===== src/rtl/tile_seq_pkg.sv =====
// Shared state encoding for the tile sequencer FSM.
package tile_seq_pkg;

  typedef enum logic [2:0] {
    IDLE     = 3'd0,
    WAIT_BUF = 3'd1,
    SWAP     = 3'd2,
    RUN      = 3'd3,
    FINISH   = 3'd4,
    ABORT    = 3'd5
  } seq_state_t;

endpackage


===== src/rtl/seq_watchdog.sv =====
// RUN-phase watchdog: counts enabled cycles since clear and flags the limit cycle.
module seq_watchdog #(
  parameter int unsigned TIMEOUT_W = 20
) (
  input  logic                 clk,
  input  logic                 rst,
  input  logic                 clear,
  input  logic                 enable,
  input  logic [TIMEOUT_W-1:0] limit,
  output logic                 expired
);

  logic [TIMEOUT_W-1:0] cnt;
  logic [TIMEOUT_W:0]   cnt_inc;

  always_ff @(posedge clk or posedge rst) begin
    if (rst)
      cnt <= '0;
    else if (clear)
      cnt <= '0;
    else if (enable && (cnt != '1))
      cnt <= cnt + 1'b1;
  end

  // cnt holds completed RUN cycles, so the current cycle is number cnt+1
  assign cnt_inc = {1'b0, cnt} + {{TIMEOUT_W{1'b0}}, 1'b1};
  assign expired = enable && (limit != '0) && (cnt_inc == {1'b0, limit});

endmodule


===== src/rtl/tile_sequencer.sv =====
// Ping-pong tile sequencer for the convolution core.
// Optional RUN watchdog enabled by defining TILE_SEQ_TIMEOUT_EN.
module tile_sequencer
  import tile_seq_pkg::*;
#(
  parameter int unsigned TILE_W    = 16,
  parameter int unsigned TIMEOUT_W = 20
) (
  input  logic                 i_clk,
  input  logic                 i_rst,
  input  logic                 i_soft_reset,
  input  logic                 i_go,
  input  logic [TILE_W-1:0]    i_num_tiles,
  input  logic [TIMEOUT_W-1:0] i_timeout_lim,
  input  logic                 i_buf_ready,
  input  logic                 i_core_done,
  output logic                 o_buf_swap,
  output logic                 o_core_start,
  output logic                 o_core_soft_reset,
  output logic [TILE_W-1:0]    o_tile_idx,
  output logic                 o_busy,
  output logic                 o_done,
  output logic                 o_timeout,
  output logic [2:0]           o_status
);

  seq_state_t        state, state_nx;
  logic [TILE_W-1:0] tile_idx;
  logic [TILE_W-1:0] num_tiles_q;
  logic              soft_q;
  logic              last_tile;
  logic              go_ok;
  logic              expired;

  assign last_tile = (tile_idx == num_tiles_q - 1'b1);
  assign go_ok     = (state == IDLE) && i_go;

  always_comb begin
    state_nx = state;
    case (state)
      IDLE:     if (i_go) state_nx = (i_num_tiles == '0) ? FINISH : WAIT_BUF;
      WAIT_BUF: if (i_buf_ready) state_nx = SWAP;
      SWAP:     state_nx = RUN;
      RUN: begin
        if (i_core_done)
          state_nx = last_tile ? FINISH : WAIT_BUF;
        else if (expired)
          state_nx = ABORT;
      end
      FINISH:   state_nx = IDLE;
      ABORT:    state_nx = IDLE;
      default:  state_nx = IDLE;
    endcase
    if (i_soft_reset)
      state_nx = IDLE;
  end

  always_ff @(posedge i_clk or posedge i_rst) begin
    if (i_rst) begin
      state       <= IDLE;
      tile_idx    <= '0;
      num_tiles_q <= '0;
      soft_q      <= 1'b0;
    end else begin
      state  <= state_nx;
      soft_q <= i_soft_reset;
      if (i_soft_reset) begin
        tile_idx <= '0;
      end else if (go_ok) begin
        num_tiles_q <= i_num_tiles;
        tile_idx    <= '0;
      end else if ((state == RUN) && i_core_done && !last_tile) begin
        tile_idx <= tile_idx + 1'b1;
      end
    end
  end

`ifdef TILE_SEQ_TIMEOUT_EN
  logic timeout_q;

  seq_watchdog #(
    .TIMEOUT_W(TIMEOUT_W)
  ) u_watchdog (
    .clk    (i_clk),
    .rst    (i_rst),
    .clear  (state == SWAP),
    .enable (state == RUN),
    .limit  (i_timeout_lim),
    .expired(expired)
  );

  always_ff @(posedge i_clk or posedge i_rst) begin
    if (i_rst)
      timeout_q <= 1'b0;
    else if (i_soft_reset || go_ok)
      timeout_q <= 1'b0;
    else if (state_nx == ABORT)
      timeout_q <= 1'b1;
  end

  assign o_timeout = timeout_q;
`else
  logic unused_timeout_lim;

  assign unused_timeout_lim = ^i_timeout_lim;
  assign expired            = 1'b0;
  assign o_timeout          = 1'b0;
`endif

  assign o_buf_swap        = (state == SWAP);
  assign o_core_start      = (state == SWAP);
  assign o_core_soft_reset = soft_q || (state == ABORT);
  assign o_tile_idx        = tile_idx;
  assign o_busy            = (state != IDLE);
  assign o_done            = (state == FINISH);
  assign o_status          = state;

endmodule

===== config.mk =====
export PLATFORM = asap7
export DESIGN_NAME = tile_sequencer
export DESIGN_NICKNAME = d
export VERILOG_FILES = /design/src/rtl/tile_seq_pkg.sv /design/src/rtl/seq_watchdog.sv /design/src/rtl/tile_sequencer.sv
export SDC_FILE = /design/constraint.sdc
export NUM_CORES = 1
export LEC_CHECK = 0
export CAP_MARGIN = 20
export CORE_ASPECT_RATIO = 0.6
export CORE_MARGIN = 1
export CORE_UTILIZATION = 60
export CORNER = WC
export CTS_CLUSTER_DIAMETER = 40
export DETAILED_ROUTE_END_ITERATION = 10
export DONT_BUFFER_PORTS = 1
export HOLD_SLACK_MARGIN = 15.0
export PLACE_DENSITY = 0.78
export SLEW_MARGIN = 20
export SYNTH_ARGS = -nofsm -noshare
export SYNTH_HDL_FRONTEND = slang
export SYNTH_HIERARCHICAL = 1
export SYNTH_MINIMUM_KEEP_SIZE = 0
export SYNTH_SLANG_ARGS = --single-unit

===== constraint.sdc =====
# times in ps, capacitances in fF
create_clock -name i_clk -period 765 [get_ports i_clk]
set_input_delay 38.25 -clock i_clk [delete_from_list [all_inputs] [get_ports i_clk]]
set_output_delay 38.25 -clock i_clk [all_outputs]
set_load 1 [all_outputs]

==> impl_metrics.yaml, run 1 <==
clock_network:
  clkLatencyLatePin_ps: 78
  clkSlewWorstSetupHoldPaths_ps: 49
  htreeDepth: 2
  cts.sink_count: 36
  clock_path_buffers: 2
  cts_tree: "done"
  cts-resized-gates: 0
  cts_setup_buffers: 0
  tritoncts.num_buffers: 5
  cts_root_buf: "BUFx2"
grt:
  grt_use_total_pct: 9.948
  grt_pass1_vias: 2676
  grt_pass1_wl_um: 1259
  overflow: 0
  grt_max_degree: 36
detailed_routing:
  ant_nets: 0
  num_vias: 2924
  dr.pass1.iters: 4
  routed_wl_um: 781
  routedWlPerCell_um: 1.943
  wl_m4_um: 101
  wl_m2_um: 274
  wl_m3_um: 371
  drc_errors: 0
  first_iter_violations: 97
  viasPerCell: 7.274
worst_setup_path:
  crit_fanout: 20
  crit_type: "reg -> reg"
  crit_start: "num_tiles_q[0]"
  endpoint_kind: "flip-flop"
  cp-start-kind: "flip-flop"
  cp.arrival_ps: 759
  r2r_slack_ps: 59
  r2r_cells: 9
  cp.required_ps: 819
  rr_endpoint: "o_tile_idx[5]"
  rr_startpoint: "num_tiles_q[0]"
  cp-endpoint: "o_tile_idx[5]"
run_status:
  status: "completed"
yosys:
  synth_common_cells: "DFFASRHQNx1, INVx1, NAND2x1"
  synth_warnings: 32
  syn_area_per_cell_um2: 0.1327
  synth.cell_area_um2: 35.97
  synthDistinctLibCells: 29
  synth_top_cell_area_share_pct: 37.94
  ys_ff_latch: 36
  synth_async_sr_flop_share_pct: 100.0
  yosys.area.top_type: "DFFASRHQNx1"
  netlist_top_cells_area: "DFFASRHQNx1, OA21x2, XNOR2x2"
  synth.most_common_cell: "DFFASRHQNx1"
  ys_seq_area_share_pct: 37.94
  netlist_instances: 271
  synth_ff_type: "DFFASRHQNx1"
floorplanning:
  rows: 21
  start_util_pct: 63.85
  ios: 67
  die_h_um: 7.997
  die_x_um: 12.00
  die_area_um2: 95.92
  core_area_um2: 56.34
sta:
  finalCriticalPeriod_ps: 705.5
  skew_ps: 7.736
  hold_viol: 0
  setup_viol: 0
  fin_tns_setup_ps: 0
  rsz0062_at_grt: "false"
  slew_violations: 0
  setup_slack_ps: 59.45
  worst_pin_slew_ps: 240.9
  period_share_pct: 92.23
  relSlewSlack_pct: 24.71
  clock.fmax_mhz: 1417
placement:
  port_buffers: 0
  hpwl_um: 536.9
  dpl.cell_count: 335
  gp_congestion: 0.5209
  place_ws_ps: 70.58
pwr:
  seqPwrFrac_pct: 41.0
  power_mw: 0.1259
  p_switching_mw: 0.04470
  power_frac_comb_pct: 39.4
  p_int_mw: 0.08083
  clkPwrFrac_pct: 19.5
  ir_drop_uv: 2200
  switching_share_pct: 35.50
  p_leak_nw: 400.3
  p_per_area_nw_per_um2: 2957
finish:
  layout.nets: 401
  syn2layout_area_growth_pct: 18.40
  instances_no_fill: 402
  final_layout_size_suffix_gt1_share_pct: 33.89
  diodes: 0
run:
  max_cap_viol_count: 0
min_path:
  min_path_type: "in -> reg"
==> power by group through the flow <==
stage	registers [mW]	logic (mW)	clock network [mW]
after global placement	0.0525	0.0387	0
after detailed placement	0.0525	0.0394	0
final	0.0517	0.0497	0.0246
after global routing	0.0521	0.0516	0.0261
after floorplan	0.0500	0.0389	0
after CTS	0.0515	0.0486	0.0248
==> stage by stage <==
| step | area (µm²) | hold WS, ps | utilization, % |
|---|---|---|---|
| after floorplan | 37.50 | 19.39 | - |
| after global placement | 37.60 | 19.54 | 66.74 |
| after detailed placement | 37.60 | 19.56 | 66.74 |
| final | 42.59 | 23.33 | 75.60 |
| after CTS | 42.59 | 20.60 | 75.60 |
| after global routing | 42.59 | 18.70 | 75.60 |
==> critical path: stages, from the launching register on <==
cell	delay, ps
DFFASRHQNx1	127
AND4x1	83
AND3x1	68
AND5x1	81
XNOR2x2	60
OA211x2	56
OR3x1	47
BUFx2	67
NAND2x1	44
AND3x1	42
==> what timing repair did <==
item / CTS / global route
hold endpoints to repair: 62 / 0
endpoints found under the setup margin: 0 / 0
hold buffers: 59 / 0
==> routing by layer <==
metal,GRT usage (%),share of wire [%],vias to the layer above
M1,-,-,1076
M2,23.37,35,1586
M3,19.20,48,222
M4,3.366,13,40
M5,2.968,4.1,0
M6,0,0,0
M7,0,0,-
==> cells in the final DEF, fill, tap and decap left out, types with 2 or more instances in the layout <==
cell | Yosys | final
BUFx2 | 11 | 69
DFFASRHQNx1 | 36 | 36
TIEHIx1 | 1 | 36
INVx1 | 32 | 31
NAND2x1 | 25 | 25
AND3x1 | 23 | 23
OA21x2 | 22 | 22
OR3x1 | 17 | 17
XNOR2x2 | 14 | 14
AO21x1 | 14 | 14
OR4x1 | 12 | 12
AND4x1 | 9 | 9
NOR2x1 | 8 | 8
OA211x2 | 6 | 6
OAI21x1 | 6 | 6
AOI21x1 | 6 | 6
AND5x1 | 4 | 4
XOR2x2 | 4 | 4
NOR3x1 | 4 | 4
OR5x1 | 3 | 3
OR2x2 | 2 | 2
AND2x2 | 2 | 2
==> cell families after synthesis <==
kind of cell,after synthesis,share of synthesized area [%]
buf+inv,48,7.661
simple gates,110,29.19
other cells,2,0.2432
flops,36,37.94
xor+xnor,18,8.026
compound gates,57,16.94
==> flip-flops by register name, indices dropped and copies added, names as in the netlist <==
signal and count:
o_tile_idx 16, soft_q 1, num_tiles_q 16, o_status 3
==> layout make-up <==
class | count | area, µm²
flip-flops and latches | 36 | 13.65
inverters | 32 | 1.414
tie cells | 37 | 1.618
well taps | 42 | 1.225
fillers | 263 | 13.75
repair buffers | 62 | 4.520
clock buffers | 8 | 0.6853
multi-input cells | 185 | 19.48
==> how the worst min path moves through the flow <==
stage / start / to / slack [ps] / cells past startpoint
6_report: i_core_done / o_status[1] / 23 / 3
4_1_cts: i_go / o_tile_idx[5] / 21 / 3
3_5_place_dp: i_soft_reset / soft_q / 20 / 0
2_1_floorplan: i_soft_reset / soft_q / 19 / 0
5_1_grt: i_core_done / o_status[1] / 19 / 3
3_3_place_gp: i_soft_reset / soft_q / 20 / 0
Power figures use the tool's default switching activity.
==> run 2, diff against run 1 <==
- BUFFER_PORTS_ARGS: default -> -buffer_cell BUFx2_ASAP7_75t_R
- CORE_UTILIZATION: 60 -> 45
- DONT_BUFFER_PORTS: 1 -> default
- PLACE_DENSITY: 0.78 -> 0.7
- clock period: 765 -> 660 ps (I/O delays scaled with it)
==> impl_metrics.yaml, run 2 (synthesis results as in run 1) <==
clock_network:
  tritoncts.num_buffers: 5
  clock_path_buffers: 2
  cts_root_buf: "BUFx4"
  clkSlewWorstSetupHoldPaths_ps: 33
  htreeDepth: 2
  cts.sink_count: 36
  clkLatencyLatePin_ps: 80
  cts_tree: "done"
floorplanning:
  core_area_um2: 77.64
  die_area_um2: 120.9
  rows: 25
  die_h_um: 8.925
  start_util_pct: 46.33
  die_x_um: 13.54
  ios: 67
detailed_routing:
  first_iter_violations: 21
  dr.pass1.iters: 3
  routedWlPerCell_um: 1.735
  wl_m2_um: 319
  routed_wl_um: 774
  wl_m4_um: 88
  ant_nets: 0
  wl_m3_um: 344
  num_vias: 2950
  viasPerCell: 6.614
  drc_errors: 0
finish:
  final_layout_size_suffix_gt1_share_pct: 39.90
  layout.nets: 437
  num-fill-cells: 430
  syn2layout_area_growth_pct: 28.54
  mostFrequentLayoutCells: "BUFx2, DFFASRHQNx1, TIEHIx1, INVx1, NAND2x1"
  diodes: 0
  final_common_cell: "BUFx2"
sta:
  finalCriticalPeriod_ps: 648.4
  period_share_pct: 98.25
  setup_viol: 0
  relSlewSlack_pct: 30.54
  hold-worst-slack_ps: 22.75
  hold_viol: 0
  fin_tns_setup_ps: 0
  skew_ps: 4.542
  worst_pin_slew_ps: 222.3
  clock.fmax_mhz: 1542
  slew_violations: 0
pwr:
  power_frac_comb_pct: 37.5
  p_per_area_nw_per_um2: 3432
  p_int_mw: 0.1063
  p_switching_mw: 0.05192
  clkPwrFrac_pct: 26.2
  p_leak_nw: 484.6
  ir_drop_uv: 873.3
  switching_share_pct: 32.72
  seqPwrFrac_pct: 36.3
grt:
  overflow: 0
  grt_pass1_wl_um: 1222
  grt_pass1_vias: 2646
  grt_use_total_pct: 8.068
  grt_max_degree: 37
worst_setup_path:
  crit_type: "reg -> reg"
  cp.required_ps: 713
  cp.arrival_ps: 702
  endpoint_kind: "flip-flop"
  crit_chain: "AND4x1 > AND5x1 > XNOR2x2 > OA211x2 > OR5x1 > OR3x1 > BUFx5 > NAND2x1 > AND3x1"
  crit_fanout: 20
  cp-start-kind: "flip-flop"
  r2r_slack_ps: 12
  cp_slowest_stage_delay_ps: 110
  critPathSlowestCell: "DFFASRHQNx1"
placement:
  hpwl_um: 581.3
  gp_congestion: 0.5188
  port_buffers: 45
run:
  max_cap_viol_count: 0
min_path:
  min_path_type: "in -> reg"
run_status:
  status: "completed"
## run 2: cell types whose count changed in the layout (fill, tap and decap cells not counted), sizes merged
cell  delta
BUF     +36
## run 2: power groups by stage
stage	registers [mW]	clock network, mW	logic (mW)
2_1_floorplan	0.0580	0	0.0450
4_1_cts	0.0580	0.0422	0.0560
6_report	0.0576	0.0415	0.0595
5_1_grt	0.0581	0.0437	0.0624
3_5_place_dp	0.0591	0	0.0530
3_3_place_gp	0.0589	0	0.0524
## run 2: worst paths after layout
| path | start | cells after the start | end |
|---|---|---|---|
| max reg2reg | num_tiles_q[4] | 9 | o_tile_idx[5] |
| max | num_tiles_q[4] | 9 | o_tile_idx[5] |
| min reg2reg | o_tile_idx[14] | 1 | o_tile_idx[14] |
| max in group asynchronous | i_rst | 6 | num_tiles_q[3] |
| min in group asynchronous | i_rst | 5 | num_tiles_q[15] |
| min | i_buf_ready | 3 | o_status[1] |
## run 2: metrics by stage
step                      instance area (µm²)  utilization, %  std cells  total power, mW  setup WS (ps)
final                                   46.23           59.55        446           0.1587          11.57
after global routing                    46.23           59.55        446           0.1643        -0.4017
after floorplan                         37.50               -        306           0.1030          23.35
after CTS                               45.39           58.46        439           0.1562          9.246
after detailed placement                41.67           53.67        395           0.1121          13.29
after global placement                  41.67           53.67        395           0.1113          21.19
## run 2: critical path, delay by kind of cell, from the launching register on
kind            cells  cell delay, ps
simple gates        6             348
flops               1             110
buf+inv             1              54
compound gates      1              48
xor+xnor            1              58
## run 2: metal layers
metal  part of all wire, %  up-vias  track usage (%)
M7                       0        -                0
M6                       0        0                0
M5                     2.8        0            2.207
M4                      11       33            2.997
M3                      44      181            14.35
M2                      41     1588            19.98
M1                       -     1148                -
## run 2: final cells by class
class                           instances  area, µm²  area share (%)
Timing Repair Buffer                   98      7.523           16.27
Sequential cell                        36      13.65           29.52
Tie cell                               37      1.618           3.500
Multi-Input combinational cell        185      19.48           42.13
Clock buffer                            8      1.094           2.365
Tap cell                               50      1.458           3.154
Inverter                               32      1.414           3.059
## run 2: what timing repair did
item                                    CTS  global route
endpoints found under the hold margin    32             6
resized for setup                         0             0
hold buffers                             36             2
endpoints found under the setup margin    0             6
setup buffers                             0             3
==> run 3, diff against run 2 <==
- SETUP_SLACK_MARGIN: default -> 50.0
==> impl_metrics.yaml, run 3 (synthesis results as in run 1) <==
sta:
  setup_slack_ps: 48.30
  clock.fmax_mhz: 1635
  slew_violations: 0
  fin_tns_setup_ps: 0
  relSlewSlack_pct: 31.40
  setup_viol: 0
  finalCriticalPeriod_ps: 611.7
  hold_viol: 0
  skew_ps: 4.590
  rsz0062_at_grt: "true"
  period_share_pct: 92.68
  worst_pin_slew_ps: 219.5
detailed_routing:
  ant_nets: 0
  viasPerCell: 6.607
  dr.pass1.iters: 2
  routed_wl_um: 814
  num_vias: 3039
  routedWlPerCell_um: 1.770
  drc_errors: 0
  first_iter_violations: 54
floorplanning:
  die_h_um: 8.925
  die_area_um2: 120.9
  core_area_um2: 77.64
  start_util_pct: 46.33
  rows: 25
  ios: 67
  die_x_um: 13.54
clock_network:
  clkLatencyLatePin_ps: 80
  cts.sink_count: 36
  tritoncts.num_buffers: 5
  cts_root_buf: "BUFx4"
  htreeDepth: 2
  clock_path_buffers: 2
  clkSlewWorstSetupHoldPaths_ps: 33
  cts_tree: "done"
worst_setup_path:
  crit_type: "reg -> reg"
  cp.required_ps: 713
  endpoint_kind: "flip-flop"
  cp-start-kind: "flip-flop"
  cp.arrival_ps: 664
  crit_fanout: 10
finish:
  diodes: 0
  syn2layout_area_growth_pct: 32.51
  final_common_cell: "BUFx2"
  layout.nets: 451
  mostFrequentLayoutCells: "BUFx2, DFFASRHQNx1, TIEHIx1, INVx1, NAND2x1"
  final_layout_size_suffix_gt1_share_pct: 43.66
pwr:
  p_per_area_nw_per_um2: 3252
  ir_drop_uv: 1044
  p_leak_nw: 508.1
placement:
  place_ws_ps: 22.77
  gp_congestion: 0.5602
  port_buffers: 45
  hpwl_um: 591.4
grt:
  grt_pass1_wl_um: 1280
  grt_use_total_pct: 8.407
  overflow: 0
  grt_pass1_vias: 2775
  grt_max_degree: 37
min_path:
  min_path_type: "in -> reg"
run:
  max_cap_viol_count: 0
run_status:
  status: "completed"
## run 3: path summary, 6_finish.rpt
path | startpoint | endpoint | slack [ps] | cells past startpoint
hold reg to reg | o_tile_idx[14] | o_tile_idx[14] | 105 | 1
min in group asynchronous | i_rst | o_tile_idx[14] | 37 | 5
setup / recovery | num_tiles_q[5] | o_tile_idx[8] | 48 | 10
max in group asynchronous | i_rst | o_tile_idx[3] | 545 | 6
setup reg to reg | num_tiles_q[5] | o_tile_idx[8] | 48 | 10
hold / removal | i_buf_ready | o_status[1] | 22 | 3
## run 3: timing repair
| action | in CTS | in global routing |
|---|---|---|
| pin swaps | 1 | 6 |
| cloned | 1 | 1 |
| endpoints found under the hold margin | 24 | 5 |
| endpoints found under the setup margin | 15 | 17 |
| setup buffers | 4 | 7 |
| resized for setup | 3 | 4 |
| hold buffers | 36 | 2 |
## run 3: per-layer routing
layer | vias to the layer above | GRT usage, % | wire, µm
M7 | - | 0 | 0
M6 | 0 | 0 | 0
M5 | 0 | 2.352 | 26
M4 | 35 | 3.130 | 86
M3 | 182 | 15.36 | 361
M2 | 1647 | 20.31 | 340
M1 | 1175 | - | -
## run 3: per-stage QoR
stage	total power, mW	cells	hold WS [ps]	util [%]	instance area (µm²)
after floorplan	0.1034	306	14.14	-	37.72
after global routing	0.1608	460	18.71	61.39	47.66
after CTS	0.1518	448	20.57	59.36	46.09
after detailed placement	0.1137	399	46.22	54.33	42.18
final	0.1550	460	22.30	61.39	47.66
after global placement	0.1128	399	46.26	54.33	42.18
## run 3: critical path, cell delays in order, from the launching register on
cell         delay, ps
DFFASRHQNx1        100
BUFx3               36
AND3x1              45
AND3x4              50
AND5x2              69
XNOR2x2             57
OA211x2             55
OR3x1               61
BUFx3               50
AOI21x1             20
OA21x2              37
## run 3: area by class of cell
| class | count | area [µm²] |
|---|---|---|
| Sequential cell | 36 | 13.65 |
| Timing Repair Buffer | 112 | 8.573 |
| Multi-Input combinational cell | 185 | 20.12 |
| Tie cell | 37 | 1.618 |
| Inverter | 32 | 1.414 |
| Fill cell | 397 | 29.98 |
| Tap cell | 50 | 1.458 |
| Clock buffer | 8 | 0.8311 |
## run 3: power by group
part           internal, mW  leakage (nW)  switching, mW
Clock                0.0170          13.4         0.0167
Sequential           0.0481          80.1        0.00879
Combinational        0.0362           415         0.0277
Total                 0.101           508         0.0532
